`src/rtl/gpio_arb_pkg12.sv`:
```
// Shared types and helpers for the GPIO APB arbiter/sequencer.
package gpio_arb_pkg12;

    // APB sequencing states: SETUP drives psel only, ACCESS adds penable.
    typedef enum logic [1:0] {
        ST_IDLE   = 2'd0,
        ST_SETUP  = 2'd1,
        ST_ACCESS = 2'd2
    } arb_state_e;

    localparam int NUM_REQ_DEF = 2;
    localparam int ADDR_W_DEF  = 6;
    localparam int DATA_W_DEF  = 32;

    // Width of a requester index; never below one bit so single-bit vectors stay legal.
    function automatic int idx_w(input int n);
        if (n <= 2) begin
            return 1;
        end else begin
            return $clog2(n);
        end
    endfunction

endpackage

```
`src/rtl/rr_lock_arb12.sv`:
```
// Round-robin arbiter with a sticky lock owner. Grants only while i_en is high
// (the sequencer's grant points); the pointer and owner move only on those cycles.
module rr_lock_arb12
    import gpio_arb_pkg12::*;
#(
    parameter int N  = NUM_REQ_DEF,
    parameter int IW = idx_w(N)
) (
    input  logic          i_clk,
    input  logic          i_rst_n,
    input  logic          i_en,
    input  logic [N-1:0]  i_valid,
    input  logic [N-1:0]  i_lock,
    output logic [N-1:0]  o_grant,
    output logic [IW-1:0] o_grant_idx,
    output logic          o_grant_vld
);

    logic [IW-1:0] r_ptr;
    logic [IW-1:0] r_owner;
    logic          r_own_vld;
    logic          w_lock_active;
    logic [N-1:0]  w_elig;
    logic          w_found;
    logic [IW-1:0] w_idx;
    logic [N-1:0]  w_grant;
    int            w_j;

    // Eligibility and round-robin search from the pointer; a live lock narrows the field to its owner.
    always_comb begin
        w_lock_active = r_own_vld && i_lock[r_owner];
        w_elig        = i_valid;
        w_found       = 1'b0;
        w_idx         = {IW{1'b0}};
        w_j           = 0;
        w_grant       = {N{1'b0}};
        if (w_lock_active) begin
            w_elig = i_valid & ({{(N-1){1'b0}}, 1'b1} << r_owner);
        end else begin
            w_elig = i_valid;
        end
        for (int k = 0; k < N; k++) begin
            w_j = int'(r_ptr) + k;
            if (w_j >= N) begin
                w_j = w_j - N;
            end else begin
                w_j = w_j;
            end
            if (!w_found && i_en && w_elig[w_j]) begin
                w_found = 1'b1;
                w_idx   = IW'(w_j);
            end else begin
                w_found = w_found;
            end
        end
        if (w_found) begin
            w_grant[w_idx] = 1'b1;
        end else begin
            w_grant = {N{1'b0}};
        end
    end

    // Pointer advances past each winner; owner is dropped once its lock falls and taken by a locking winner.
    always_ff @(posedge i_clk or negedge i_rst_n) begin
        if (!i_rst_n) begin
            r_ptr     <= {IW{1'b0}};
            r_owner   <= {IW{1'b0}};
            r_own_vld <= 1'b0;
        end else if (i_en) begin
            if (r_own_vld && !i_lock[r_owner]) begin
                r_own_vld <= 1'b0;
            end
            if (w_found) begin
                if (w_idx == IW'(N - 1)) begin
                    r_ptr <= {IW{1'b0}};
                end else begin
                    r_ptr <= w_idx + IW'(1);
                end
                if (i_lock[w_idx]) begin
                    r_own_vld <= 1'b1;
                    r_owner   <= w_idx;
                end
            end
        end
    end

    assign o_grant     = w_grant;
    assign o_grant_idx = w_idx;
    assign o_grant_vld = w_found;

endmodule

```
`src/rtl/gpio_apb_arb12.sv`:
```
// APB arbiter/sequencer in front of the GPIO slave port. Every transfer is
// SETUP + ACCESS (the slave has no pready); the owner gets a one-cycle response.
module gpio_apb_arb12
    import gpio_arb_pkg12::*;
#(
    parameter int NUM_REQ = NUM_REQ_DEF,
    parameter int ADDR_W  = ADDR_W_DEF,
    parameter int DATA_W  = DATA_W_DEF
) (
    input  logic                        pclk12,
    input  logic                        n_p_reset12,
    input  logic [NUM_REQ-1:0]          req_valid,
    input  logic [NUM_REQ-1:0]          req_write,
    input  logic [NUM_REQ-1:0]          req_lock,
    input  logic [NUM_REQ*ADDR_W-1:0]   req_addr,
    input  logic [NUM_REQ*DATA_W-1:0]   req_wdata,
    output logic [NUM_REQ-1:0]          req_ready,
    output logic [NUM_REQ-1:0]          rsp_valid,
    output logic [DATA_W-1:0]           rsp_rdata,
    output logic                        psel,
    output logic                        penable,
    output logic                        pwrite,
    output logic [ADDR_W-1:0]           paddr,
    output logic [DATA_W-1:0]           pwdata,
    input  logic [DATA_W-1:0]           prdata,
    output logic                        busy
);

    localparam int IW = idx_w(NUM_REQ);

    arb_state_e           r_state;
    arb_state_e           w_state_nxt;
    logic                 w_grant_pt;
    logic                 w_arb_en;
    logic [NUM_REQ-1:0]   w_grant;
    logic [IW-1:0]        w_gnt_idx;
    logic                 w_gnt_vld;
    logic [IW-1:0]        r_cur;
    logic                 r_psel;
    logic                 r_penable;
    logic                 r_pwrite;
    logic                 r_busy;
    logic [ADDR_W-1:0]    r_paddr;
    logic [DATA_W-1:0]    r_pwdata;
    logic [NUM_REQ-1:0]   r_rsp_valid;
    logic [DATA_W-1:0]    r_rsp_rdata;
    logic [NUM_REQ-1:0]   w_rsp_vec;

    // New commands are taken only when the APB port is free next cycle; never while in reset.
    assign w_grant_pt = (r_state == ST_IDLE) || (r_state == ST_ACCESS);
    assign w_arb_en   = w_grant_pt && n_p_reset12;

    rr_lock_arb12 #(
        .N  (NUM_REQ),
        .IW (IW)
    ) u_arb (
        .i_clk       (pclk12),
        .i_rst_n     (n_p_reset12),
        .i_en        (w_arb_en),
        .i_valid     (req_valid),
        .i_lock      (req_lock),
        .o_grant     (w_grant),
        .o_grant_idx (w_gnt_idx),
        .o_grant_vld (w_gnt_vld)
    );

    // Next-state logic: ACCESS chains straight into SETUP when another command is granted.
    always_comb begin
        w_state_nxt = r_state;
        case (r_state)
            ST_IDLE: begin
                if (w_gnt_vld) begin
                    w_state_nxt = ST_SETUP;
                end else begin
                    w_state_nxt = ST_IDLE;
                end
            end
            ST_SETUP: begin
                w_state_nxt = ST_ACCESS;
            end
            ST_ACCESS: begin
                if (w_gnt_vld) begin
                    w_state_nxt = ST_SETUP;
                end else begin
                    w_state_nxt = ST_IDLE;
                end
            end
            default: begin
                w_state_nxt = ST_IDLE;
            end
        endcase
    end

    // Completion pulse goes to whoever owns the transfer currently in ACCESS.
    always_comb begin
        w_rsp_vec = {NUM_REQ{1'b0}};
        if (r_state == ST_ACCESS) begin
            w_rsp_vec[r_cur] = 1'b1;
        end else begin
            w_rsp_vec = {NUM_REQ{1'b0}};
        end
    end

    // State and APB drive registers; command fields are captured only on the accepting edge.
    always_ff @(posedge pclk12 or negedge n_p_reset12) begin
        if (!n_p_reset12) begin
            r_state   <= ST_IDLE;
            r_psel    <= 1'b0;
            r_penable <= 1'b0;
            r_busy    <= 1'b0;
            r_pwrite  <= 1'b0;
            r_paddr   <= {ADDR_W{1'b0}};
            r_pwdata  <= {DATA_W{1'b0}};
            r_cur     <= {IW{1'b0}};
        end else begin
            r_state   <= w_state_nxt;
            r_psel    <= (w_state_nxt != ST_IDLE);
            r_penable <= (w_state_nxt == ST_ACCESS);
            r_busy    <= (w_state_nxt != ST_IDLE);
            if (w_gnt_vld) begin
                r_pwrite <= req_write[w_gnt_idx];
                r_paddr  <= req_addr[int'(w_gnt_idx)*ADDR_W +: ADDR_W];
                r_pwdata <= req_wdata[int'(w_gnt_idx)*DATA_W +: DATA_W];
                r_cur    <= w_gnt_idx;
            end
        end
    end

    // Response registers: read data sampled at the end of ACCESS, writes return zero.
    always_ff @(posedge pclk12 or negedge n_p_reset12) begin
        if (!n_p_reset12) begin
            r_rsp_valid <= {NUM_REQ{1'b0}};
            r_rsp_rdata <= {DATA_W{1'b0}};
        end else begin
            r_rsp_valid <= w_rsp_vec;
            if (r_state == ST_ACCESS) begin
                r_rsp_rdata <= r_pwrite ? {DATA_W{1'b0}} : prdata;
            end
        end
    end

    assign req_ready = w_grant;
    assign rsp_valid = r_rsp_valid;
    assign rsp_rdata = r_rsp_rdata;
    assign psel      = r_psel;
    assign penable   = r_penable;
    assign pwrite    = r_pwrite;
    assign paddr     = r_paddr;
    assign pwdata    = r_pwdata;
    assign busy      = r_busy;

endmodule
```
`config.mk`:
```
export PLATFORM = ihp-sg13g2
export DESIGN_NAME = gpio_apb_arb12
export DESIGN_NICKNAME = d
export VERILOG_FILES = /design/src/rtl/gpio_arb_pkg12.sv /design/src/rtl/rr_lock_arb12.sv /design/src/rtl/gpio_apb_arb12.sv
export SDC_FILE = /design/constraint.sdc
export NUM_CORES = 1
export LEC_CHECK = 0
export BUFFER_PORTS_ARGS = -buffer_cell sg13g2_buf_2
export CAP_MARGIN = 5
export CELL_PAD_IN_SITES_DETAIL_PLACEMENT = 1
export CELL_PAD_IN_SITES_GLOBAL_PLACEMENT = 2
export CORE_ASPECT_RATIO = 0.6
export CORE_MARGIN = 17
export CORE_UTILIZATION = 35
export DETAILED_ROUTE_END_ITERATION = 16
export PLACE_DENSITY_LB_ADDON = 0.1
export SLEW_MARGIN = 20
export SYNTH_ARGS = -nofsm -noshare
export SYNTH_HDL_FRONTEND = slang
export SYNTH_HIERARCHICAL = 1
export SYNTH_SLANG_ARGS = --single-unit
```
`constraint.sdc`:
```
create_clock -name pclk12 -period 2.9 [get_ports pclk12]
set_clock_uncertainty 0.15 [all_clocks]
set_input_delay 0.29 -clock pclk12 [delete_from_list [all_inputs] [get_ports pclk12]]
set_output_delay 0.29 -clock pclk12 [all_outputs]
set_load 0.03 [all_outputs]
```
==> results of run 1 <==
-- sequential cells by signal, summed over array words and instances, names as in the netlist --
signal and flops:
busy 1, paddr 6, penable 1, pwdata 32
pwrite 1, r_cur 1, r_state 1, rsp_rdata 32
rsp_valid 2, u_arb/r_own_vld 1, u_arb/r_owner 1, u_arb/r_ptr 1
-- power by group through the flow --
stage / Combinational, mW / Sequential, mW / Clock, mW
global placement: 1.50 / 2.36 / 0
finish: 1.48 / 2.34 / 1.17
CTS: 1.51 / 2.35 / 1.19
global route: 1.59 / 2.39 / 1.23
floorplan: 0.632 / 2.73 / 0
detailed placement: 1.52 / 2.35 / 0
-- final timing paths --
kind / from / endpoint / slack, ns / depth (start not counted)
max: req_lock[0] / pwdata[6] / 1.02 / 9
min: req_lock[1] / u_arb/r_owner / 0.06 / 3
max reg2reg: r_state[0] / pwdata[6] / 1.21 / 8
min reg2reg: penable / penable / 0.13 / 1
max in group asynchronous: n_p_reset12 / pwdata[17] / 1.25 / 6
min in group asynchronous: n_p_reset12 / rsp_rdata[4] / 0.09 / 1
-- layer usage --
layer,routed length (um),part of all wire,track usage,vias to the layer above
Metal1,-,-,-,1486
Metal2,8130,0.49,0.152,1235
Metal3,8240,0.50,0.128,14
Metal4,81,0.0049,0,0
Metal5,0,0,0,-
-- logic make-up after synthesis --
family | after synthesis | share of synthesized area
AOI/OAI and AO/OA | 9 | 0.0133
muxes | 111 | 0.285
buffers and inverters | 24 | 0.0744
DFF | 80 | 0.554
and+or+nand+nor | 58 | 0.0736
-- cells in the final DEF, fill, tap and decap left out, types with 2 or more instances in the layout --
cell / Yosys / layout
buf_2: 5 / 194
mux2_1: 111 / 111
dfrbpq_1: 80 / 80
nor2b_1: 38 / 38
buf_1: 2 / 31
buf_16: 8 / 16
nand2_1: 5 / 5
inv_1: 4 / 4
a21oi_1: 4 / 4
nor2_1: 4 / 4
and2_1: 3 / 3
nor2b_2: 2 / 2
or2_1: 2 / 2
nand3_1: 2 / 2
a22oi_1: 2 / 2
-- worst max-delay path, cell delays in order --
cell and delay, ns:
dlygate4sd3_1 0.36, buf_2 0.09, and2_1 0.11, o21ai_1 0.16, and2_1 0.24, buf_1 0.16, buf_2 0.17, mux2_1 0.19
mux2_1 0.11
-- metrics by stage --
| step | instances | setup slack [ns] | utilization | area, um^2 |
|---|---|---|---|---|
| after floorplan | 282 | 1.44 | - | 7070 |
| after global placement | 487 | 0.976 | 0.442 | 8550 |
| after detailed placement | 487 | 0.924 | 0.442 | 8550 |
| after CTS | 505 | 1.02 | 0.482 | 9320 |
| after global routing | 505 | 0.920 | 0.482 | 9320 |
| final | 505 | 1.02 | 0.482 | 9320 |
-- layout make-up --
class / count / area share
Clock buffer: 17 / 0.0804
Inverter: 4 / 0.00234
Multi-Input combinational cell: 178 / 0.282
Sequential cell: 80 / 0.420
Timing Repair Buffer: 226 / 0.215
==> impl_metrics.yaml, run 1 <==
clock_network:
  path_clk_slew_ns: 0.03
  cts-root-buf: "buf_8"
  cts_tree: "done"
  postCtsSetupBuffers: 0
  cts_max_level: 4
  post_cts_resized: 0
  cts_buffers: 17
  ctsHoldBuffers: 1
  cts.sinks: 80
  clk_path_buf_depth: 2
  insertion_delay_ns: 0.29
placement:
  gp_congestion: 0.580
  numPortBuffers: 193
  hpwl_mm: 13.8
sta:
  holdWs_ns: 0.0563
  setup_viol: 0
  tightestPinTransition_ns: 0.251
  timing.slew.headroom: 0.900
  min_period_ns: 1.88
  fmax_ghz: 0.533
  hold_violations: 0
  maxSlewViolCount: 0
  drv_fanout: 1
  period_share: 0.647
  grt_setup_unrepaired: "no"
  setup_tns_ns: 0
global_routing:
  grt_pass1_wl_mm: 24.4
  grt_usage: 0.0697
  grt_max_degree: 17
  antenna_found_initial: 0
  overflow: 0
  grt_pass1_vias: 3347
routing:
  drt-total-wl_mm: 16.5
  wl_per_cell_um: 32.6
  vias: 2735
  first_pass_iters: 4
  drt-initial-drc-count: 134
  ant_nets: 0
  vias_per_cell: 5.42
  remaining_drc_errors: 0
critical_path:
  crit_type: "in -> reg"
  path_max_fanout: 8
  arrival_ns: 1.90
  cp-end-kind: "flip-flop"
  crit_path_start_kind: "primary input"
  critPathRequiredTime_ns: 2.92
yosys:
  yosysSeqAreaShare: 0.554
  synth_area_um2: 7070
  yosys-top-cells-count: "mux2_1 (111), dfrbpq_1 (80), nor2b_1 (38), buf_16 (8)"
  yosysWarnings: 4
  synth_area_leader_cell: "dfrbpq_1"
  ys.flop_type: "dfrbpq_1"
  synth_top_area_share: 0.554
  yosys.cell_types.count: 22
  synthCells: 282
  avgSynthCellArea_um2: 25.1
  synth-seq-cells: 80
  synth_fp_nets: 398
  synth_most_common_cell: "mux2_1"
  ys_top_cells_by_area: "dfrbpq_1 (55%), mux2_1 (28%), buf_16 (5.1%)"
floorplanning:
  die_h_um: 144
  nWellTaps: 0
  rows: 28
  start_util: 0.365
  die_w_um: 218
  core_um2: 19400
  floorplan.die_area_um2: 31400
  pin_count: 194
layout:
  num_antenna_cells: 0
  final_nets: 623
  multi_input_area_um2: 2630
  syn_to_final_growth_pct: 31.8
  regArea_um2: 3920
  drive_above_1_share: 0.422
  num-fill-cells: 1241
power:
  seqPwrFrac: 0.468
  switching_power_mw: 1.34
  clkPwrFrac: 0.235
  internal_power_mw: 3.65
  p_total_mw: 4.99
  combPwrFrac: 0.297
  p_sw_frac: 0.269
  ir_worst_vdd_v: 0.00799
  power.density_nw_per_um2: 536
  p_leak_nw: 659
status:
  status: "finished, violations left"
  violations: "max-fanout violations"
min_path:
  hp-class: "in -> reg"
flow_run:
  max_cap_viol_count: 0
Note: power is estimated with default switching activity, not from simulation.
==> inputs of run 2 (changes only) <==
--- a/config.mk
+++ b/config.mk
@@ -11,7 +11,7 @@
 export CELL_PAD_IN_SITES_GLOBAL_PLACEMENT = 2
 export CORE_ASPECT_RATIO = 0.6
 export CORE_MARGIN = 17
-export CORE_UTILIZATION = 35
+export CORE_UTILIZATION = 29
 export DETAILED_ROUTE_END_ITERATION = 16
 export PLACE_DENSITY_LB_ADDON = 0.1
 export SLEW_MARGIN = 20
==> constraint.sdc (replaced) <==
create_clock -name pclk12 -period 1.65 [get_ports pclk12]
set_clock_uncertainty 0.15 [all_clocks]
set_input_delay 0.165 -clock pclk12 [delete_from_list [all_inputs] [get_ports pclk12]]
set_output_delay 0.165 -clock pclk12 [all_outputs]
set_load 0.03 [all_outputs]
==> impl_metrics.yaml, run 2 (same netlist as run 1, synthesis figures left out) <==
clock_network:
  cts-root-buf: "buf_8"
  cts_max_level: 4
  cts.sinks: 80
  cts_buffers: 17
  path_clk_slew_ns: 0.03
  clk_path_buf_depth: 2
  insertion_delay_ns: 0.30
  cts_tree: "done"
layout:
  num_antenna_cells: 0
  num-fill-cells: 1490
  final_cell_mix: "buf_2 (197), mux2_1 (111), dlygate4sd3_1 (105)"
  final_nets: 738
  fin_util: 0.475
  fin_area_um2: 11200
  drive_above_1_share: 0.368
  final_common_cell: "buf_2"
  syn_to_final_growth_pct: 58.3
routing:
  first_pass_iters: 4
  remaining_drc_errors: 0
  drt-initial-drc-count: 115
  drt-total-wl_mm: 19.3
  wl_per_cell_um: 31.2
  vias: 3210
  vias_per_cell: 5.18
  ant_nets: 0
power:
  combPwrFrac: 0.316
  seqPwrFrac: 0.455
  power.density_nw_per_um2: 809
  ir_worst_vdd_v: 0.0106
  switching_power_mw: 2.44
  p_sw_frac: 0.270
  p_leak_nw: 835
  internal_power_mw: 6.61
  clkPwrFrac: 0.228
global_routing:
  grt_pass1_wl_mm: 28.1
  grt_max_degree: 17
  grt_pass1_vias: 3776
  overflow: 0
  grt_usage: 0.0697
  antenna_found_initial: 0
sta:
  setup_tns_ns: 0
  drv_fanout: 1
  tightestPinTransition_ns: 0.261
  fmax_ghz: 0.648
  hold_violations: 0
  min_period_ns: 1.54
  setup_viol: 0
  timing.slew.headroom: 0.896
  maxSlewViolCount: 0
  grt_setup_unrepaired: "no"
  fin_ws_ns: 0.107
  period_share: 0.935
placement:
  hpwl_mm: 14.9
  gp_congestion: 0.545
  place_area_um2: 8700
  numPortBuffers: 193
  dp_slack_ns: 0.0454
critical_path:
  cp-end-kind: "primary output"
  crit_buf_inv: 3
  crit_path_cell_trace: "and2_2 -> o21ai_1 -> and2_2 -> buf_8 -> buf_4 -> buf_4"
  crit_slowest_cell: "dfrbpq_1"
  crit_path_start_kind: "flip-flop"
  cpPeakStageDelay_ns: 0.20
  path_max_fanout: 7
  critPathTopFamily: "buffers and inverters"
  crit_type: "reg -> out"
  critPathRequiredTime_ns: 1.33
  arrival_ns: 1.23
floorplanning:
  die_w_um: 236
  core_um2: 23600
  rows: 31
  start_util: 0.300
  nWellTaps: 0
  pin_count: 194
  floorplan.die_area_um2: 36500
  die_h_um: 155
status:
  status: "finished, violations left"
  violations: "max-fanout violations"
flow_run:
  max_cap_viol_count: 0
min_path:
  hp-class: "in -> reg"
-- run 2: tightest hold or removal path, stage by stage --
cell and delay (ns):
buf_2 0.06, mux2_1 0.09, mux2_1 0.08
-- run 2: final timing paths --
kind                                end            start  slack (ns)  cells after the start
min reg2reg                rsp_valid[0]            r_cur        0.11                      1
min                            paddr[2]      req_addr[2]        0.02                      3
min in group asynchronous     pwdata[7]      n_p_reset12        0.04                      2
max in group asynchronous    pwdata[24]      n_p_reset12        0.52                      5
max reg2reg                   pwdata[4]       r_state[0]        0.15                      7
max                        req_ready[1]  u_arb/r_own_vld        0.11                      6
-- run 2: per-layer routing --
layer   up-vias  global-route usage  wire length [um]
Metal3        7               0.123              9160
Metal1     1718                   -                 -
Metal2     1485               0.159             10100
Metal5        -                   0                 0
Metal4        0                   0                15
-- run 2: layout make-up --
type,instances,area (um^2),share of cell area
clock buffers,17,749,0.0669
inverters,4,21.8,0.00194
multi-input cells,178,2650,0.236
flip-flops and latches,80,3920,0.350
repair buffers,341,3860,0.345
-- run 2: per-stage QoR --
stage	instances	hold WS (ns)	power (mW)
after floorplan	282	0.0870	5.91
after global placement	496	0.109	6.87
after detailed placement	496	0.104	6.88
after CTS	613	0.000284	9.15
after global routing	620	0.00400	9.48
final	620	0.0160	9.06
-- run 2: repair_timing --
| item | in CTS | in global routing |
|---|---|---|
| hold buffers | 99 | 6 |
| setup endpoints to repair | 1 | 1 |
| endpoints found under the hold margin | 68 | 4 |
| setup buffers | 1 | 1 |
| gates resized for setup | 2 | 4 |
| pin swaps | 1 | 3 |
-- run 2: power groups by stage --
stage	Sequential, mW	Combinational (mW)	Clock (mW)
after global placement	4.16	2.71	0
after detailed placement	4.14	2.74	0
after global routing	4.22	3.06	2.19
after floorplan	4.80	1.11	0
after CTS	4.15	2.89	2.12
final	4.12	2.87	2.07
==> inputs of run 3 (changes only) <==
--- a/config.mk
+++ b/config.mk
@@ -11,11 +11,10 @@
 export CELL_PAD_IN_SITES_GLOBAL_PLACEMENT = 2
 export CORE_ASPECT_RATIO = 0.6
 export CORE_MARGIN = 17
-export CORE_UTILIZATION = 29
+export CORE_UTILIZATION = 26
 export DETAILED_ROUTE_END_ITERATION = 16
 export PLACE_DENSITY_LB_ADDON = 0.1
 export SLEW_MARGIN = 20
 export SYNTH_ARGS = -nofsm -noshare
 export SYNTH_HDL_FRONTEND = slang
-export SYNTH_HIERARCHICAL = 1
 export SYNTH_SLANG_ARGS = --single-unit
==> impl_metrics.yaml, run 3 <==
status:
  status: "finished, violations left"
  violations: "max-fanout violations"
sta:
  setup_tns_ns: 0
  holdWs_ns: 0.0504
  hold_violations: 0
  drv_fanout: 1
  grt_setup_unrepaired: "yes"
  fmax_ghz: 0.634
  timing.slew.headroom: 0.898
  tightestPinTransition_ns: 0.255
  maxSlewViolCount: 0
  period_share: 0.955
  setup_viol: 0
  min_period_ns: 1.58
critical_path:
  cpPeakStageDelay_ns: 0.36
  cp-end-kind: "primary output"
  crit_buf_inv: 5
  reg2reg_from: "u_arb.r_owner"
  critPathTopFamily: "buffers and inverters"
  critPathRequiredTime_ns: 1.33
  crit_slowest_cell: "dlygate4sd3_1"
  cp-startpoint: "req_lock[0]"
  path_max_fanout: 4
  crit_path_start_kind: "primary input"
  crit_path_cell_trace: "dlygate4sd3_1 -> buf_2 -> nand3b_1 -> nand3_1 -> buf_1 -> and2_1 -> or2_2 -> inv_1 -> buf_4"
  crit_type: "in -> out"
  arrival_ns: 1.26
power:
  ir_worst_vdd_v: 0.00803
  switching_power_mw: 2.22
  combPwrFrac: 0.278
  internal_power_mw: 5.97
  p_total_mw: 8.19
  seqPwrFrac: 0.470
  clkPwrFrac: 0.253
  power.density_nw_per_um2: 755
  p_leak_nw: 824
  p_sw_frac: 0.271
layout:
  drive_above_1_share: 0.322
  multi_input_area_um2: 1840
  num-fill-cells: 1603
  num_antenna_cells: 0
  regArea_um2: 3920
  fin_area_um2: 10800
  syn_to_final_growth_pct: 72.7
  final_common_cell: "buf_2"
  final_cell_mix: "buf_2 (201), dlygate4sd3_1 (113), dfrbpq_1 (80)"
  final_nets: 823
  fin_util: 0.462
clock_network:
  insertion_delay_ns: 0.29
  cts_max_level: 4
  clk_path_buf_depth: 2
  cts.sinks: 80
  path_clk_slew_ns: 0.03
  cts-root-buf: "buf_8"
  cts_tree: "done"
  cts_buffers: 17
placement:
  hpwl_mm: 15.5
  numPortBuffers: 193
  gp_congestion: 0.579
  place_area_um2: 8200
yosys:
  avgSynthCellArea_um2: 17.8
  yosys.cell_types.count: 19
  yosysSeqAreaShare: 0.624
  yosys-top-cells-count: "dfrbpq_1 (80), o21ai_1 (74), inv_1 (45), a22oi_1 (39), nand2b_1 (35)"
  synth_fp_nets: 468
  synth_top_area_share: 0.624
  synth_area_um2: 6280
  yosysWarnings: 1
  ys_top_cells_by_area: "dfrbpq_1 (62%), o21ai_1 (11%), a22oi_1 (6.7%)"
  synth_area_leader_cell: "dfrbpq_1"
  synth-seq-cells: 80
  synth_most_common_cell: "dfrbpq_1"
  synthCells: 352
  ys.flop_type: "dfrbpq_1"
floorplanning:
  rows: 31
  start_util: 0.268
  die_w_um: 235
  core_um2: 23500
  die_h_um: 154
  floorplan.die_area_um2: 36200
  nWellTaps: 0
  pin_count: 194
min_path:
  hp-class: "in -> reg"
  hp-start: "req_valid[0]"
routing:
  first_pass_iters: 4
  wl_per_cell_um: 28.8
  vias: 3707
  drt-initial-drc-count: 193
  drt-total-wl_mm: 20.3
  ant_nets: 0
  remaining_drc_errors: 0
  vias_per_cell: 5.26
global_routing:
  grt_pass1_wl_mm: 30.8
  grt_usage: 0.0747
  grt_pass1_vias: 4244
  antenna_found_initial: 0
  overflow: 0
  grt_max_degree: 17
flow_run:
  max_cap_viol_count: 0
==> run 3: changes by cell type after synthesis, sizes merged, moves of 2 or more <==
| cell | previous run | this run |
|---|---|---|
| nand2 | 5 | 34 |
| buf | 20 | 27 |
| nor2b | 40 | 1 |
| mux2 | 111 | 0 |
| inv | 4 | 45 |
| nand2b | 0 | 35 |
| a22oi | 2 | 39 |
| nand3 | 2 | 4 |
| o21ai | 1 | 74 |
==> run 3: what timing repair did <==
action | in CTS | in global routing
endpoints found under the setup margin | 0 | 2
hold buffers | 113 | 0
gates resized for setup | 0 | 7
setup buffers | 0 | 2
hold endpoints to repair | 73 | 0
==> run 3: routing by layer <==
layer	up-vias	wire [um]	global-route usage
Metal1	1948	-	-
Metal2	1724	11800	0.195
Metal3	35	8190	0.112
Metal4	0	326	0.00134
Metal5	-	0	0
==> run 3: logic make-up (layout without fill, tap and decap cells) <==
group,Yosys count,after routing,share of synthesized area
buffers and inverters,72,425,0.0833
AND/OR/NAND/NOR,83,83,0.112
flip-flops,80,80,0.624
AO/OA/AOI/OAI,117,117,0.181
==> run 3: final cells by class <==
cell class,instances,area share
Clock buffer,17,0.0691
Inverter,45,0.0226
Multi-Input combinational cell,200,0.170
Sequential cell,80,0.361
Timing Repair Buffer,363,0.377
==> run 3: power groups by stage <==
| stage | Sequential (mW) | Clock [mW] | Combinational [mW] |
|---|---|---|---|
| floorplan | 4.44 | 0 | 0.614 |
| CTS | 3.85 | 2.11 | 2.29 |
| detailed placement | 3.87 | 0 | 2.13 |
| global placement | 3.87 | 0 | 2.10 |
| finish | 3.84 | 2.07 | 2.28 |
| global route | 3.91 | 2.19 | 2.47 |
==> run 3: worst paths after layout <==
kind | cells past startpoint | slack (ns) | to
worst max-delay path | 9 | 0.07 | req_ready[0]
worst min-delay path | 4 | 0.05 | u_arb.r_own_vld
worst max register to register | 9 | 0.19 | pwdata[26]
worst min register to register | 1 | 0.12 | rsp_valid[0]
max in group asynchronous | 5 | 0.48 | pwdata[26]
min in group asynchronous | 2 | 0.09 | rsp_rdata[24]
==> run 3: per-stage QoR <==
stage,setup slack [ns],instances
2_1_floorplan,0.378,352
3_3_place_gp,0.176,573
3_5_place_dp,0.123,573
4_1_cts,0.00984,703
5_1_grt,-0.0192,705
6_report,0.0736,705
==> run 3: worst reg2reg max path: cells and delay by family (launching register included) <==
kind                   cells  stage delay [ns]
and+or+nand+nor            4             0.43
buffers and inverters      4             0.42
DFF                        1             0.22
AOI/OAI and AO/OA          1             0.10
